This run uses the IHP SG13G2 PDK with a modified .lib file. The gates' delay, capacitance and power values were changed, so the results differ from those of the original IHP SG13G2. The other PDK files (.lef, .gds, wire RC) are unchanged.

### config.mk
export PLATFORM = ihp-sg13g2
export DESIGN_NAME = common_pseudo_lru_victim_alloc
export DESIGN_NICKNAME = d
export VERILOG_FILES = /design/src/rtl/common_pseudo_lru_victim_alloc.sv
export SDC_FILE = /design/constraint.sdc
export NUM_CORES = 1
export LEC_CHECK = 0
export ABC_AREA = 0
export BUFFER_PORTS_ARGS = -buffer_cell sg13g2_buf_2
export CORE_MARGIN = 24
export CORE_UTILIZATION = 51
export CTS_BUF_LIST = sg13g2_buf_16
export DETAILED_ROUTE_END_ITERATION = 10
export HOLD_SLACK_MARGIN = 0.06
export LIB_FILES = /design/modified/sg13g2_stdcell_typ_1p20V_25C.lib
export PLACE_DENSITY = 0.8
export REMOVE_ABC_BUFFERS = 1
export SYNTH_ARGS = -nofsm -noshare
export SYNTH_HDL_FRONTEND = slang
export SYNTH_SLANG_ARGS = --single-unit
### constraint.sdc
create_clock -name clk_i -period 1.5 [get_ports clk_i]
set_input_delay 0.075 -clock clk_i [delete_from_list [all_inputs] [get_ports clk_i]]
set_output_delay 0.075 -clock clk_i [all_outputs]
set_load 0.01 [all_outputs]
### src/rtl/common_pseudo_lru_victim_alloc.sv
// common_pseudo_lru_victim_alloc: client controller that drives pseudo-LRU touches and hands out victim ways.
module common_pseudo_lru_victim_alloc #(
   parameter int SUBJECT_COUNT_LOG2 = 3,
   parameter int PICK_STALL_MAX = 4,
   localparam int N = 1 << SUBJECT_COUNT_LOG2
) (
   input  logic         clk_i,
   input  logic         rst_ni,
   input  logic         hit_valid_i,
   input  logic [N-1:0] hit_way_i,
   input  logic [N-1:0] way_avail_i,
   input  logic [N-1:0] way_valid_i,
   input  logic         alloc_req_valid_i,
   output logic         alloc_req_ready_o,
   output logic         alloc_resp_valid_o,
   input  logic         alloc_resp_ready_i,
   output logic [N-1:0] alloc_way_o,
   output logic         alloc_none_o,
   output logic [N-1:0] lru_waddr_o,
   output logic         lru_wen_o,
   output logic [N-1:0] lru_dvalid_o,
   input  logic [N-1:0] lru_qaddr_i
);
   typedef enum logic [1:0] {IDLE, PICK, RESP} state_e;
   localparam logic [N-1:0] LSB = N'(1);
   state_e       state_q;
   logic [N-1:0] pend_q, waddr_q, way_q;
   logic         wen_q, none_q;
   logic [3:0]   stall_q;
   logic         hit_ok, sample;
   logic [N-1:0] free, hint, victim;
   always_comb begin
      hit_ok = hit_valid_i & (|hit_way_i);
      free   = way_avail_i & ~way_valid_i;
      hint   = lru_qaddr_i & way_avail_i;
      // x & (~x + 1) isolates the lowest set bit; yields 0 when nothing is available
      victim = (|free) ? (free & (~free + LSB)) :
               (|hint) ? hint : (way_avail_i & (~way_avail_i + LSB));
      sample = (~|pend_q & ~wen_q) | (stall_q == 4'(PICK_STALL_MAX));
   end
   always_ff @(posedge clk_i or negedge rst_ni) begin
      if (!rst_ni) begin
         state_q <= IDLE;
         pend_q  <= '0;
         waddr_q <= '0;
         wen_q   <= 1'b0;
         way_q   <= '0;
         none_q  <= 1'b0;
         stall_q <= '0;
      end else begin
         wen_q   <= hit_ok | (|pend_q);
         waddr_q <= hit_ok ? hit_way_i : pend_q;
         // hits win the touch port; a deferred allocation touch waits behind them
         if (state_q == RESP && alloc_resp_ready_i && !none_q) pend_q <= way_q;
         else if (!hit_ok) pend_q <= '0;
         case (state_q)
            IDLE: if (alloc_req_valid_i) begin
               state_q <= PICK;
               stall_q <= '0;
            end
            PICK: if (sample) begin
               way_q   <= victim;
               none_q  <= ~|way_avail_i;
               state_q <= RESP;
            end else stall_q <= stall_q + 4'd1;
            RESP: if (alloc_resp_ready_i) state_q <= IDLE;
            default: state_q <= IDLE;
         endcase
      end
   end
   assign alloc_req_ready_o  = state_q == IDLE;
   assign alloc_resp_valid_o = state_q == RESP;
   assign alloc_way_o        = way_q;
   assign alloc_none_o       = none_q;
   assign lru_waddr_o        = waddr_q;
   assign lru_wen_o          = wen_q;
   assign lru_dvalid_o       = way_avail_i;
endmodule

### ihp-sg13g2_excerpts/config.mk
# Some lines of ihp-sg13g2/config.mk
# The design's config.mk overrides what is set with ?=.
export DONT_USE_CELLS += \
sg13g2_lgcp_1 \
sg13g2_sighold \
sg13g2_slgcp_1 \
sg13g2_dfrbp_2
export MIN_ROUTING_LAYER    ?= Metal2
export MAX_ROUTING_LAYER    ?= Metal5
### ihp-sg13g2_excerpts/tech.lef
# Some lines of ihp-sg13g2/lef/sg13g2_tech.lef
LAYER Metal2
  TYPE ROUTING ;
  DIRECTION VERTICAL ;
  PITCH 0.48 ;
  WIDTH 0.20 ;
END Metal2
LAYER Metal3
  TYPE ROUTING ;
  DIRECTION HORIZONTAL ;
  PITCH 0.42 ;
  WIDTH 0.20 ;
END Metal3
LAYER Metal4
  TYPE ROUTING ;
  DIRECTION VERTICAL ;
  PITCH 0.48 ;
  WIDTH 0.20 ;
END Metal4
LAYER Metal5
  TYPE ROUTING ;
  DIRECTION HORIZONTAL ;
  PITCH 0.42 ;
  WIDTH 0.20 ;
END Metal5
# Some lines of ihp-sg13g2/lef/sg13g2_stdcell.lef
SITE CoreSite
  CLASS CORE ;
  SIZE 0.48 BY 3.78 ;
END CoreSite
### ihp-sg13g2_excerpts/setRC.tcl
# Some lines of ihp-sg13g2/setRC.tcl
# kohm/um and pF/um, for estimates until the routed wires are extracted.
set_layer_rc -layer Metal2 -resistance 2.53519E-03 -capacitance 1.69121E-04
set_layer_rc -layer Metal3 -resistance 1.54329E-03 -capacitance 1.82832E-04
set_layer_rc -layer Metal4 -resistance 6.31424E-04 -capacitance 1.66454E-04
set_layer_rc -layer Metal5 -resistance 6.84051E-04 -capacitance 8.57431E-05
set_wire_rc -signal -resistance 2.07259E-03 -capacitance 1.73072E-04
set_wire_rc -clock -resistance 2.48603E-03 -capacitance 1.44812E-04
### ihp-sg13g2_excerpts/modified/cells.lib
/* Modified .lib (not the original IHP SG13G2 values) */
/* Excerpt of the modified library that the flow read. Cells: for some kinds of gate, the type with
   the most instances after synthesis (run 1). It also covers part of the worst setup path after
   layout (run 1). Delay tables are given for some arcs of that path, cut to the rows and columns
   near its slews and loads. Of an arc's conditions, only those that set its delay on the path are
   kept. Further tables are examples, with their first few index points only. Everything else is
   left out. */
/* /design/modified/sg13g2_stdcell_typ_1p20V_25C.lib (modified) */
library (sg13g2_stdcell_typ_1p20V_25C) {
  delay_model : table_lookup;
  capacitive_load_unit (1,pf);
  leakage_power_unit : "1pW";
  time_unit : "1ns";
  voltage_unit : "1V";
  nom_voltage : 1.2;
  power_lut_template (POWER_7x7ds1) {
    variable_1 : input_transition_time;
    variable_2 : total_output_net_capacitance;
  }
  lu_table_template (TIMING_DELAY_7x7ds1) {
    variable_1 : input_net_transition;
    variable_2 : total_output_net_capacitance;
  }
  power_lut_template (passive_POWER_7x1ds1) {
    variable_1 : input_transition_time;
  }
  cell (sg13g2_a21oi_1) {
    area : 9.072;
    cell_leakage_power : 96.1607;
    pin (Y) {
      direction : "output";
      function : "!((A1*A2)+B1)";
      timing () {
        related_pin : "A1";
        timing_sense : negative_unate;
        timing_type : combinational;
        cell_rise (TIMING_DELAY_7x7ds1) {
          index_1 ("0.0186, 0.0966");
          index_2 ("0.001, 0.0234, 0.039");
          values ( \
            "0.0567613, 0.216231, 0.325171", \
            "0.0879038, 0.255506, 0.364959" \
          );
        }
      }
    }
    pin (A1) {
      direction : "input";
      capacitance : 0.00256183;
    }
    pin (A2) {
      direction : "input";
      capacitance : 0.00259207;
    }
    pin (B1) {
      direction : "input";
      capacitance : 0.00244655;
    }
  }
  cell (sg13g2_and2_1) {
    area : 9.072;
    cell_leakage_power : 152.747;
    pin (X) {
      direction : "output";
      function : "(A*B)";
    }
    pin (A) {
      direction : "input";
      capacitance : 0.00190692;
    }
    pin (B) {
      direction : "input";
      capacitance : 0.00190209;
    }
  }
  cell (sg13g2_and3_1) {
    area : 12.7008;
    pin (X) {
      direction : "output";
      function : "(A*B*C)";
      timing () {
        related_pin : "B";
        timing_sense : positive_unate;
        timing_type : combinational;
        cell_fall (TIMING_DELAY_7x7ds1) {
          index_1 ("0.0186, 0.0966");
          index_2 ("0.0234, 0.039");
          values ( \
            "0.099873, 0.128429", \
            "0.130562, 0.159143" \
          );
        }
      }
    }
    pin (A) {
      direction : "input";
      capacitance : 0.00190179;
    }
    pin (B) {
      direction : "input";
      capacitance : 0.00188581;
    }
    pin (C) {
      direction : "input";
      capacitance : 0.00189186;
    }
  }
  cell (sg13g2_buf_1) {
    area : 7.2576;
    cell_leakage_power : 114.73;
    pin (X) {
      direction : "output";
      function : "A";
    }
    pin (A) {
      direction : "input";
      capacitance : 0.00217285;
    }
  }
  cell (sg13g2_buf_8) {
    area : 23.5872;
    pin (X) {
      direction : "output";
      function : "A";
      timing () {
        related_pin : "A";
        timing_sense : positive_unate;
        timing_type : combinational;
        cell_rise (TIMING_DELAY_7x7ds1) {
          index_1 ("0.0186, 0.0966, 0.174");
          index_2 ("0.001, 0.1872");
          values ( \
            "0.0597813, 0.137721", \
            "0.100236, 0.179434", \
            "0.126555, 0.207854" \
          );
        }
      }
    }
    pin (A) {
      direction : "input";
      capacitance : 0.00822315;
    }
  }
  cell (sg13g2_dfrbpq_1) {
    area : 48.9888;
    cell_leakage_power : 408.413;
    pin (Q) {
      direction : "output";
      function : "IQ";
      timing () {
        related_pin : "CLK";
        timing_sense : non_unate;
        timing_type : rising_edge;
        cell_rise (TIMING_DELAY_7x7ds1) {
          index_1 ("0.0186, 0.0966");
          index_2 ("0.001, 0.0234, 0.039");
          values ( \
            "0.153186, 0.217125, 0.259575", \
            "0.190005, 0.254508, 0.297071" \
          );
        }
      }
    }
    pin (CLK) {
      direction : "input";
      capacitance : 0.0026312;
      internal_power () {
        rise_power (passive_POWER_7x1ds1) {
          index_1 ("0.0186, 0.0966");
          values ( \
            "0.0153551, 0.0148181" \
          );
        }
      }
    }
    pin (D) {
      direction : "input";
      capacitance : 0.00134864;
    }
    pin (RESET_B) {
      direction : "input";
      capacitance : 0.00483233;
    }
    ff (IQ,IQN) {
      clear : "RESET_B'";
      clocked_on : "CLK";
      next_state : "D";
    }
  }
  cell (sg13g2_inv_1) {
    area : 5.4432;
    cell_leakage_power : 81.2741;
    pin (Y) {
      direction : "output";
      function : "!(A)";
      timing () {
        related_pin : "A";
        timing_sense : negative_unate;
        timing_type : combinational;
        cell_rise (TIMING_DELAY_7x7ds1) {
          index_1 ("0.0186, 0.0966, 0.174");
          index_2 ("0.001, 0.0234, 0.039");
          values ( \
            "0.0228268, 0.0942356, 0.142232", \
            "0.0442151, 0.141391, 0.1913", \
            "0.0548998, 0.178743, 0.234473" \
          );
        }
      }
    }
    pin (A) {
      direction : "input";
      capacitance : 0.00215059;
    }
  }
  cell (sg13g2_mux2_1) {
    area : 18.144;
    cell_leakage_power : 352.265;
    pin (X) {
      direction : "output";
      function : "(!S*A0)+(S*A1)";
      timing () {
        related_pin : "S";
        timing_sense : negative_unate;
        timing_type : combinational;
        when : "(A0 * !A1)";
        cell_fall (TIMING_DELAY_7x7ds1) {
          index_1 ("0.0186, 0.0966");
          index_2 ("0.001, 0.0234, 0.039");
          values ( \
            "0.166328, 0.245621, 0.288973", \
            "0.20639, 0.285596, 0.329095" \
          );
        }
      }
      internal_power () {
        related_pin : "S";
        rise_power (POWER_7x7ds1) {
          index_1 ("0.0186, 0.0966");
          index_2 ("0.001, 0.0234");
          values ( \
            "0.0146136, 0.0152264", \
            "0.0144665, 0.0150482" \
          );
        }
      }
    }
    pin (A0) {
      direction : "input";
      capacitance : 0.00255811;
    }
    pin (A1) {
      direction : "input";
      capacitance : 0.00265384;
    }
    pin (S) {
      direction : "input";
      capacitance : 0.00464629;
    }
  }
  cell (sg13g2_nand3_1) {
    area : 9.072;
    cell_leakage_power : 98.5188;
    pin (Y) {
      direction : "output";
      function : "!(A*B*C)";
      timing () {
        related_pin : "A";
        timing_sense : negative_unate;
        timing_type : combinational;
        cell_rise (TIMING_DELAY_7x7ds1) {
          index_1 ("0.0186, 0.0966");
          index_2 ("0.001, 0.0234");
          values ( \
            "0.0233129, 0.0813424", \
            "0.0448577, 0.120455" \
          );
        }
      }
    }
    pin (A) {
      direction : "input";
      capacitance : 0.00302376;
    }
    pin (B) {
      direction : "input";
      capacitance : 0.00315996;
    }
    pin (C) {
      direction : "input";
      capacitance : 0.00312813;
    }
  }
  cell (sg13g2_nor2b_1) {
    area : 9.072;
    cell_leakage_power : 184.966;
    pin (Y) {
      direction : "output";
      function : "!(A+!B_N)";
    }
    pin (A) {
      direction : "input";
      capacitance : 0.0026896;
    }
    pin (B_N) {
      direction : "input";
      capacitance : 0.00208466;
    }
  }
  cell (sg13g2_nor4_2) {
    area : 21.7728;
    pin (Y) {
      direction : "output";
      function : "!(A+B+C+D)";
      timing () {
        related_pin : "B";
        timing_sense : negative_unate;
        timing_type : combinational;
        cell_fall (TIMING_DELAY_7x7ds1) {
          index_1 ("0.0186, 0.0966");
          index_2 ("0.001, 0.0468");
          values ( \
            "0.0256293, 0.0749102", \
            "0.0542278, 0.117616" \
          );
        }
      }
    }
    pin (A) {
      direction : "input";
      capacitance : 0.00529817;
    }
    pin (B) {
      direction : "input";
      capacitance : 0.00525979;
    }
    pin (C) {
      direction : "input";
      capacitance : 0.0052183;
    }
    pin (D) {
      direction : "input";
      capacitance : 0.00509125;
    }
  }
  cell (sg13g2_o21ai_1) {
    area : 9.072;
    cell_leakage_power : 144.37;
    pin (Y) {
      direction : "output";
      function : "!((A1+A2)*B1)";
      timing () {
        related_pin : "A2";
        timing_sense : negative_unate;
        timing_type : combinational;
        cell_rise (TIMING_DELAY_7x7ds1) {
          index_1 ("0.0186, 0.0966, 0.174");
          index_2 ("0.0234, 0.039");
          values ( \
            "0.287764, 0.430569", \
            "0.335149, 0.478422", \
            "0.381437, 0.525293" \
          );
        }
      }
      internal_power () {
        related_pin : "B1";
        rise_power (POWER_7x7ds1) {
          index_1 ("0.0186, 0.0966, 0.174");
          index_2 ("0.001, 0.0234");
          values ( \
            "0.00300348, 0.00391429", \
            "0.00273149, 0.00349569", \
            "0.00299445, 0.00323915" \
          );
        }
      }
    }
    pin (A1) {
      direction : "input";
      capacitance : 0.00370871;
    }
    pin (A2) {
      direction : "input";
      capacitance : 0.00367466;
    }
    pin (B1) {
      direction : "input";
      capacitance : 0.00353059;
    }
  }
  cell (sg13g2_or4_2) {
    area : 16.3296;
    cell_leakage_power : 171.786;
    pin (X) {
      direction : "output";
      function : "(A+B+C+D)";
      timing () {
        related_pin : "A";
        timing_sense : positive_unate;
        timing_type : combinational;
        cell_rise (TIMING_DELAY_7x7ds1) {
          index_1 ("0.0186, 0.0966, 0.174");
          index_2 ("0.001, 0.0468");
          values ( \
            "0.067612, 0.133403", \
            "0.107096, 0.173105", \
            "0.135839, 0.203415" \
          );
        }
      }
    }
    pin (A) {
      direction : "input";
      capacitance : 0.00264496;
    }
    pin (B) {
      direction : "input";
      capacitance : 0.00256998;
    }
    pin (C) {
      direction : "input";
      capacitance : 0.0025374;
    }
    pin (D) {
      direction : "input";
      capacitance : 0.0024494;
    }
  }
  cell (sg13g2_xnor2_1) {
    area : 14.5152;
    cell_leakage_power : 235.668;
    pin (Y) {
      direction : "output";
      function : "!(A^B)";
      timing () {
        related_pin : "A";
        timing_sense : non_unate;
        timing_type : combinational;
        cell_rise (TIMING_DELAY_7x7ds1) {
          index_1 ("0.0186, 0.0966, 0.174");
          index_2 ("0.001, 0.0234");
          values ( \
            "0.0478686, 0.164045", \
            "0.0721053, 0.192353", \
            "0.0871615, 0.216803" \
          );
        }
      }
    }
    pin (A) {
      direction : "input";
      capacitance : 0.00494718;
    }
    pin (B) {
      direction : "input";
      capacitance : 0.00447771;
    }
  }
}
The following results are with the modified .lib, not the original.
After elaboration in Yosys (flattened, before gate mapping)
Index checks and enable logic that the tools add are counted.
{"block": "op_classes", "addsub": 3, "multipliers": 0, "div_mod_pow": 0, "order_cmp": 0, "eq_ne": 8, "shift": 0, "mux": 12, "bitwise": 12, "n_reduce_logical": 15}
{"cell": "2-to-1 mux 8 bit", "count": 5}
{"cell": "OR reduction 8 bit", "count": 5}
{"cell": "AND 8 bit", "count": 4}
{"cell": "NOT 8 bit", "count": 3}
{"cell": "adder 8 x 1 -> 8 bit (second input constant)", "count": 2}
{"cell": "2-to-1 mux 4 bit", "count": 2}
{"cell": "one-hot mux 4 bit (2 select lines)", "count": 1}
{"cell": "2-to-1 mux 2 bit", "count": 3}
{"cell": "inequality test 2 bit (second input constant)", "count": 3}
{"cell": "one-hot mux 2 bit (3 select lines)", "count": 1}
{"cell": "AND reduction 3 bit", "count": 2}
{"cell": "adder 4 x 1 -> 4 bit (second input constant)", "count": 1}
{"cell": "equality test 4 x 3 -> 1 bit (second input constant)", "count": 1}
{"cell": "inequality test 2 x 1 -> 1 bit (second input constant)", "count": 2}
{"cell": "logical NOT 1 bit", "count": 3}
{"cell": "AND 1 bit", "count": 2}
{"cell": "equality test 2 x 1 -> 1 bit (second input constant)", "count": 1}
{"cell": "equality test 2 bit (second input constant)", "count": 1}
{"cell": "logical AND 1 bit", "count": 2}
{"cell": "logical NOT 2 bit", "count": 1}
{"cell": "OR 1 bit", "count": 2}
{"cell": "AND reduction 2 bit", "count": 1}
{"cell": "nonzero test 2 bit", "count": 1}
{"cell": "NOT 1 bit", "count": 1}
{"block": "totals", "reg_bits": 32, "latch_bits": 0, "ramBits": 0, "mem_bits_ro": 0, "inputBits": 37, "output_inout_bits": 28, "word_cells": 57, "n_memories": 0}

Logic depth before layout (Yosys ltp)
Gate-level depths: netlist (run 1).
{"block": "depth", "ltp_word": 6, "mapped_depth": 7, "depth_no_buf": 5}

Worst setup path before layout (run 1)
No wires, ideal clock.
{"block": "synth_timing", "path_type": "register to register", "startpoint": "register pend_q[6]", "endpoint": "register way_q[0], in the netlist alloc_way_o[0]", "setup_time_ps": 122, "arrival_ps": 1073, "required_ps": 1378, "path_slack_ps": 306, "stages_incl_launch_ff": 7, "path_buffers": 2, "synth_period_minus_slack_ps": 1194, "cell_sequence": "dfrbpq_1 nor4_2 and3_1 buf_8 o21ai_1 buf_4 mux2_1"}
{"block": "synth_between", "elab_chain_len": 5}
{"item": "start: declaration", "line": "27", "text": "logic [N-1:0] pend_q, waddr_q, way_q;"}
{"item": "start signal: assignment", "line": "54", "text": "if (state_q == RESP && alloc_resp_ready_i && !none_q) pend_q <= way_q;"}
{"item": "OR reduction 8 bit", "line": "39", "text": "sample = (~|pend_q & ~wen_q) | (stall_q == 4'(PICK_STALL_MAX));"}
{"item": "logical NOT 1 bit", "line": "39"}
{"item": "AND 1 bit", "line": "39"}
{"item": "OR 1 bit", "line": "39"}
{"item": "AND reduction 2 bit (no line)"}
{"item": "end signal: assignment", "line": "62", "text": "way_q <= victim;"}
{"item": "end: declaration", "line": "27"}
Every way passes these cells.
A chain may end at the register's enable or synchronous reset.

Worst setup path in the final report (run 1)
{"block": "layout_timing", "startpoint": "register pend_q[1]", "endpoint": "register way_q[3], in the netlist alloc_way_o[3]"}
Same word-level chain as after synthesis.

The excerpt's cells in the synthesized netlist (run 1)
{"cell": "dfrbpq_1", "count": 32, "total_area_um2": 1567.6}
{"cell": "o21ai_1", "count": 19, "total_area_um2": 172.4}
{"cell": "inv_1", "count": 18, "total_area_um2": 98.0}
{"cell": "buf_1", "count": 13, "total_area_um2": 94.3}
{"cell": "mux2_1", "count": 12, "total_area_um2": 217.7}
{"cell": "nand3_1", "count": 12, "total_area_um2": 108.9}
{"cell": "a21oi_1", "count": 11, "total_area_um2": 99.8}
{"cell": "nor2b_1", "count": 9, "total_area_um2": 81.6}
{"cell": "and2_1", "count": 5, "total_area_um2": 45.4}
{"cell": "nor4_2", "count": 4, "total_area_um2": 87.1}
{"cell": "or4_2", "count": 2, "total_area_um2": 32.7}
{"cell": "buf_8", "count": 1, "total_area_um2": 23.6}
{"cell": "xnor2_1", "count": 1, "total_area_um2": 14.5}
{"cell": "and3_1", "count": 1, "total_area_um2": 12.7}
{"cell": "types not in the excerpt (14)", "count": 51, "total_area_um2": 549.6}
{"cell": "all cells", "count": 191, "total_area_um2": 3205.9}

Slew, load and delay along the final worst setup path (run 1)
Extracted parasitics: loads include the wires, and delays are computed at the effective capacitance, not at the whole load.
{"block": "layout_path_start", "path_type": "register to register", "launch_clock_arrival_ns": 0.1671}
{"cell": "dfrbpq_1", "pins": "CLK to Q", "edge_in_out": "rise to rise", "input_wire_delay_ns": 0.0000, "input_transition_ns": 0.0208, "fanout": 3, "output_load_pF": 0.0143, "arc_delay_ns": 0.1923, "t_out_ns": 0.3593}
{"cell": "nor4_2", "pins": "B to Y", "edge_in_out": "rise to fall", "input_wire_delay_ns": 0.0000, "input_transition_ns": 0.0653, "fanout": 3, "output_load_pF": 0.0158, "arc_delay_ns": 0.0612, "t_out_ns": 0.4206}
{"cell": "and3_1", "pins": "B to X", "edge_in_out": "fall to fall", "input_wire_delay_ns": 0.0003, "input_transition_ns": 0.0447, "fanout": 6, "output_load_pF": 0.0250, "arc_delay_ns": 0.1128, "t_out_ns": 0.5337}
{"cell": "o21ai_1", "pins": "A2 to Y", "edge_in_out": "fall to rise", "input_wire_delay_ns": 0.0004, "input_transition_ns": 0.0689, "fanout": 7, "output_load_pF": 0.0314, "arc_delay_ns": 0.3912, "t_out_ns": 0.9253}
{"cell": "buf_2", "pins": "A to X", "edge_in_out": "rise to rise", "input_wire_delay_ns": 0.0005, "input_transition_ns": 0.4409, "fanout": 6, "output_load_pF": 0.0290, "arc_delay_ns": 0.2343, "t_out_ns": 1.1602}
{"cell": "buf_8", "pins": "A to X", "edge_in_out": "rise to rise", "input_wire_delay_ns": 0.0002, "input_transition_ns": 0.0844, "fanout": 5, "output_load_pF": 0.0260, "arc_delay_ns": 0.1045, "t_out_ns": 1.2649}
{"cell": "mux2_1", "pins": "S to X", "edge_in_out": "rise to fall", "input_wire_delay_ns": 0.0002, "input_transition_ns": 0.0308, "fanout": 1, "output_load_pF": 0.0016, "arc_delay_ns": 0.1749, "t_out_ns": 1.4399}
{"block": "layout_path_end", "arrival_ns": 1.4399, "required_ns": 1.5490, "path_slack_ns": 0.1091}

The following results are with the modified .lib, not the original.
==> flow_metrics.tcl, run 1 <==
set metrics [dict create \
    grt_pass1_vias 1585 \
    grtUsagemetal3_pct 9.48 \
    rsz0062_at_grt "no" \
    cts_buffers 9 \
    r2r.worst_path.cells 6 \
    hold_slack_ps 79.9 \
    finClkSkew_ps 4.64 \
    dieArea_sq_um 16200 \
    regToRegEndpoint "alloc_way_o[3]" \
    metal2_usage_pct 14.3 \
    areaGrowthSynthToFinish_pct 29.6 \
    endpoint "alloc_way_o[3]" \
    powerDensity_nw_per_um2 1180 \
    drive_above_1_share_pct 32.4 \
    crit_path_end_kind "flip-flop" \
    avgSynthCellArea_sq_um 16.8 \
    place_hpwl_um 5580 \
    fp.dieH_um 127 \
    fmax_mhz 719 \
    synth_area_sq_um 3210 \
    yosysTopAreaCellShare_pct 48.9 \
    synthMostInstantiatedCell "dfrbpq_1" \
    reg2reg_slack_ps 110 \
    nNetsFinal 298 \
    antenna_found_initial 0 \
    grt_busiest_layer "Metal2" \
    synth_area_leaders "dfrbpq_1, mux2_1, o21ai_1" \
    slew_headroom_pct 82.4 \
    root_buffer "buf_16" \
    hp-class "primary input to flip-flop" \
    path_cells "nor4_2, and3_1, o21ai_1, buf_2, buf_8, mux2_1" \
    start_kind "flip-flop" \
    drtAntennaViolNets 0 \
    critical_path.startpoint "pend_q[1]" \
    nWellTaps 0 \
    period_share_pct 92.7 \
    rr_startpoint "pend_q[1]" \
    slew_viol_final 0 \
    setup_tns_ps 0 \
    clkTransAtPathRegs_ps 20 \
    cts_sinks 32 \
    vias_per_cell 5.83 \
    vias 1511 \
    grt_max_degree 9 \
    setup_viol 0 \
    crit_type "flip-flop to flip-flop" \
    fillers 288 \
    io_buffers 64 \
    hold_viol_final 0 \
    drv_fanout 0 \
    clock_latency_ps 170 \
    ctsHoldBuffers 0 \
    routedWlPerCell_um 25.7 \
    syn-instance-count 191 \
    coreArea_sq_um 5990 \
    post-cts-setup-buffer-count 0 \
    synth_ff_type "dfrbpq_1" \
    pre_cts_ws_ps 118 \
    synth_warnings 1 \
    grt_pass1_wl_um 10100 \
    fin_ws_ps 109 \
    pin_count 65 \
    num_rows 20 \
    clk_path_buf_depth 2 \
    finalCriticalPeriod_ps 1390 \
    seq_area_sq_um 1570 \
    synth_common_cells "dfrbpq_1, o21ai_1, inv_1" \
    yosys.cell_types.count 28 \
    yosysTopAreaCell "dfrbpq_1" \
    ys_ff_latch 32 \
    outcome "completed" \
    multi_input_area_sq_um 1410 \
    drt_wl_total_um 6660 \
    dr.pass1.iters 4 \
    worstPathRequired_ps 1550 \
    vdd_drop_max_v 0.00641 \
    antennaDiodeCount 0 \
    track_usage_pct 5.81 \
    initial_core_util_pct 53.5 \
    grt.metal4_usage_pct 0 \
    ys_seq_area_share_pct 48.9 \
    crit_arrival_ps 1440 \
    remaining_drc_errors 0 \
    die_w_um 127 \
    slowest_stage "o21ai_1" \
    gp_congestion 0.584 \
    cts_max_level 3 \
    post_cts_resized 0 \
    cpPeakStageDelay_ps 390 \
    path_max_fanout 7 \
    cts_tree "built" \
    worst_slew_pin_slew_ps 441 \
    max-cap-violations 0 \
    p_leak_nw 136 \
    grt_overflow 0 \
    drtIter0Drc 47 \
]
where the power goes:
group          total, mW  switching (mW)  internal (mW)
clock network       2.03           0.273           1.75
registers           2.05          0.0899           1.96
logic              0.828           0.297          0.530
critical path, delay by kind of cell, from the launching register on:
family / cells / cell delay, ps
AND/OR/NAND/NOR: 2 / 170
AO/OA/AOI/OAI: 1 / 390
buffers and inverters: 2 / 330
multiplexers: 1 / 170
flip-flops: 1 / 190
worst min-delay path by stage:
stage,startpoint,end,slack (ps),cells after the start
5_1_grt,alloc_req_valid_i,stall_q[2],60,2
3_5_place_dp,alloc_req_valid_i,stall_q[2],250,2
2_1_floorplan,way_avail_i[0],lru_dvalid_o[0],150,0
3_3_place_gp,alloc_req_valid_i,stall_q[3],250,2
4_1_cts,alloc_req_valid_i,stall_q[2],80,2
6_report,alloc_req_valid_i,stall_q[2],80,2
layout by cell type, fill, tap and decap left out:
master,instances
a21o_1,7
a21oi_1,11
a22oi_1,4
and2_1,5
and3_1,1
and4_1,3
buf_1,7
buf_16,9
buf_2,66
buf_8,1
dfrbpq_1,32
inv_1,18
mux2_1,12
mux2_2,1
nand2_1,5
nand2b_1,4
nand3_1,12
nand3b_1,4
nand4_1,3
nor2_1,8
nor2b_1,9
nor3_1,2
nor3_2,1
nor4_1,7
nor4_2,4
o21ai_1,19
or4_2,2
xnor2_1,1
xor2_1,1
area by class of cell:
type	instances	share of cell area [%]
Timing Repair Buffer	74	16.2
Clock buffer	9	9.83
Sequential cell	32	37.7
Inverter	18	2.36
Multi-Input combinational cell	126	33.9
sequential cells by signal, summed over array words and instances, names as in the netlist:
signal and cells:
lru_waddr_o 8, stall_q 4, alloc_way_o 8, alloc_none_o 1
lru_wen_o 1, state_q 2, pend_q 8
kinds of logic (layout without fill, tap and decap cells):
family,Yosys count,after routing,share of synthesized area [%]
compound gates,41,41,12.6
buf+inv,33,101,7.19
mux,13,13,7.41
xor+xnor,2,2,0.906
simple gates,70,70,23.0
flops,32,32,48.9
stage by stage:
stage	instances	total power [mW]	instance area, sq um	utilization, %
2_1_floorplan	176	2.48	3070	-
3_5_place_dp	250	2.89	3750	62.6
5_1_grt	259	5.04	4150	69.4
4_1_cts	259	4.93	4150	69.4
6_report	259	4.90	4150	69.4
3_3_place_gp	250	2.87	3750	62.6
routing by layer:
layer   routed length (um)  part of all wire (%)
Metal2                3460                    52
Metal3                3130                    47
Metal4                  74                   1.1
Metal5                   0                     0
(Power assumes the default switching activity.)
==> inputs of run 2 (changes only) <==
Settings changed: CORE_MARGIN 24 to unset, PLACE_DENSITY 0.8 to 0.81.
The following results are with the modified .lib, not the original.
==> run 2 against run 1 <==
Core utilization is 0.51 points higher. Sequential power is essentially flat. Hold slack gained 4.4 ps. Fmax increased by 4.4%. Worst setup slack gained 58 ps. Global-route usage rose by 1.3 points. Clock-buffer cell count stayed put. Die area down 19%. Highest routed layer unchanged. Register-to-register slack better by 60 ps. First-iteration DRC count is 110% higher.
==> flow_metrics.tcl, run 2 (synthesis gave the netlist of run 1 again) <==
set metrics [dict create \
    remaining_drc_errors 0 \
    grt_pass1_vias 1625 \
    hold_viol_final 0 \
    place_hpwl_um 5060 \
    path_cells "nor4_2, and3_1, o21ai_1, buf_2, buf_1, mux2_1" \
    seq_area_sq_um 1570 \
    rr_startpoint "pend_q[2]" \
    wl_metal3_um 2810 \
    slew_viol_final 0 \
    rsz0062_at_grt "no" \
    coreArea_sq_um 5950 \
    nWellTaps 0 \
    areaGrowthSynthToFinish_pct 29.8 \
    cts_sinks 32 \
    nNetsFinal 301 \
    cts_buffers 9 \
    cts_max_level 3 \
    worstPathRequired_ps 1550 \
    hp-class "primary input to flip-flop" \
    grt_pass1_wl_um 10300 \
    final_common_cell "buf_2" \
    cts_tree "built" \
    fmax_mhz 750 \
    path_max_fanout 8 \
    initial_core_util_pct 53.9 \
    period_share_pct 88.9 \
    powerDensity_nw_per_um2 1180 \
    die_w_um 114 \
    multi_input_area_sq_um 1410 \
    track_usage_pct 7.15 \
    setup_tns_ps 0 \
    regToRegEndpoint "alloc_way_o[0]" \
    num_rows 20 \
    root_buffer "buf_16" \
    dieArea_sq_um 13100 \
    cpPeakStageDelay_ps 190 \
    pre_cts_ws_ps 140 \
    wl_metal4_um 234 \
    antennaDiodeCount 0 \
    crit_path_end_kind "flip-flop" \
    drtIter0Drc 97 \
    start_kind "flip-flop" \
    fin_ws_ps 167 \
    reg2reg_slack_ps 170 \
    vias 1564 \
    worst_slew_pin_slew_ps 253 \
    r2r.worst_path.cells 6 \
    finalCriticalPeriod_ps 1330 \
    clkTransAtPathRegs_ps 20 \
    gp_congestion 0.587 \
    max-cap-violations 0 \
    io_buffers 64 \
    crit_arrival_ps 1380 \
    mostFrequentLayoutCells "buf_2, dfrbpq_1, o21ai_1" \
    slowest_stage "dfrbpq_1" \
    finClkSkew_ps 2.15 \
    clk_path_buf_depth 2 \
    p_leak_nw 133 \
    antenna_found_initial 0 \
    dr.pass1.iters 4 \
    metal2_length_um 3490 \
    drt_wl_total_um 6540 \
    setup_viol 0 \
    worstHoldEndpoint "stall_q[2]" \
    worstHoldStart "alloc_req_valid_i" \
    outcome "completed" \
    routedWlPerCell_um 24.9 \
    fillers 276 \
    drv_fanout 0 \
    grt_overflow 0 \
    grt_max_degree 9 \
    slew_headroom_pct 89.9 \
    fp.dieH_um 114 \
    crit_type "flip-flop to flip-flop" \
    min_path_cells 2 \
    vdd_drop_max_v 0.00536 \
    drtAntennaViolNets 0 \
    vias_per_cell 5.97 \
    pin_count 65 \
    drive_above_1_share_pct 31.7 \
    clock_latency_ps 170 \
]
## run 2: worst max-delay path by stage
stage | endpoint | start | cells after the start
2_1_floorplan | alloc_way_o[5] | pend_q[6] | 5
3_3_place_gp | alloc_way_o[1] | pend_q[2] | 6
3_5_place_dp | alloc_way_o[3] | pend_q[2] | 6
4_1_cts | alloc_way_o[0] | pend_q[2] | 6
5_1_grt | alloc_way_o[0] | pend_q[2] | 6
6_report | alloc_way_o[0] | pend_q[2] | 6
## run 2: critical path: cells and delay by family, from the launching register on
family                 cells  cell delay [ps]
and+or+nand+nor            2              370
AOI/OAI and AO/OA          1              150
muxes                      1              190
DFF                        1              190
buffers and inverters      2              310
## run 2: what timing repair did
| item | CTS | global route |
|---|---|---|
| setup buffers | 0 | 3 |
| hold buffers | 0 | 0 |
| gates resized for setup | 0 | 0 |
| setup endpoints to repair | 0 | 5 |
## run 2: area by class of cell
type                            count  share of cell area (%)
Clock buffer                        9                    9.81
Sequential cell                    32                    37.7
Timing Repair Buffer               77                    16.3
Multi-Input combinational cell    126                    33.8
Inverter                           18                    2.35
## run 2: power breakdown
part / switching [mW] / internal, mW
clock: 0.278 / 1.75
sequential: 0.0924 / 1.96
combinational: 0.300 / 0.513
## run 2: metal layers
layer | global-route usage [%] | part of all wire [%] | vias up
Metal3 | 11.2 | 43 | 51
Metal5 | 0 | 0 | -
Metal1 | - | - | 838
Metal4 | 0 | 3.6 | 0
Metal2 | 18.3 | 53 | 675
## run 2: through the flow
stage	cell area (sq um)	util, %	total power, mW	hold slack, ps	cells
finish	4160	69.9	4.89	84.3	262
global route	4160	69.9	5.03	92.5	262
CTS	4140	69.5	4.89	84.2	259
detailed placement	3730	62.7	2.84	250	250
global placement	3730	62.7	2.83	246	250
floorplan	3070	-	2.48	150	176
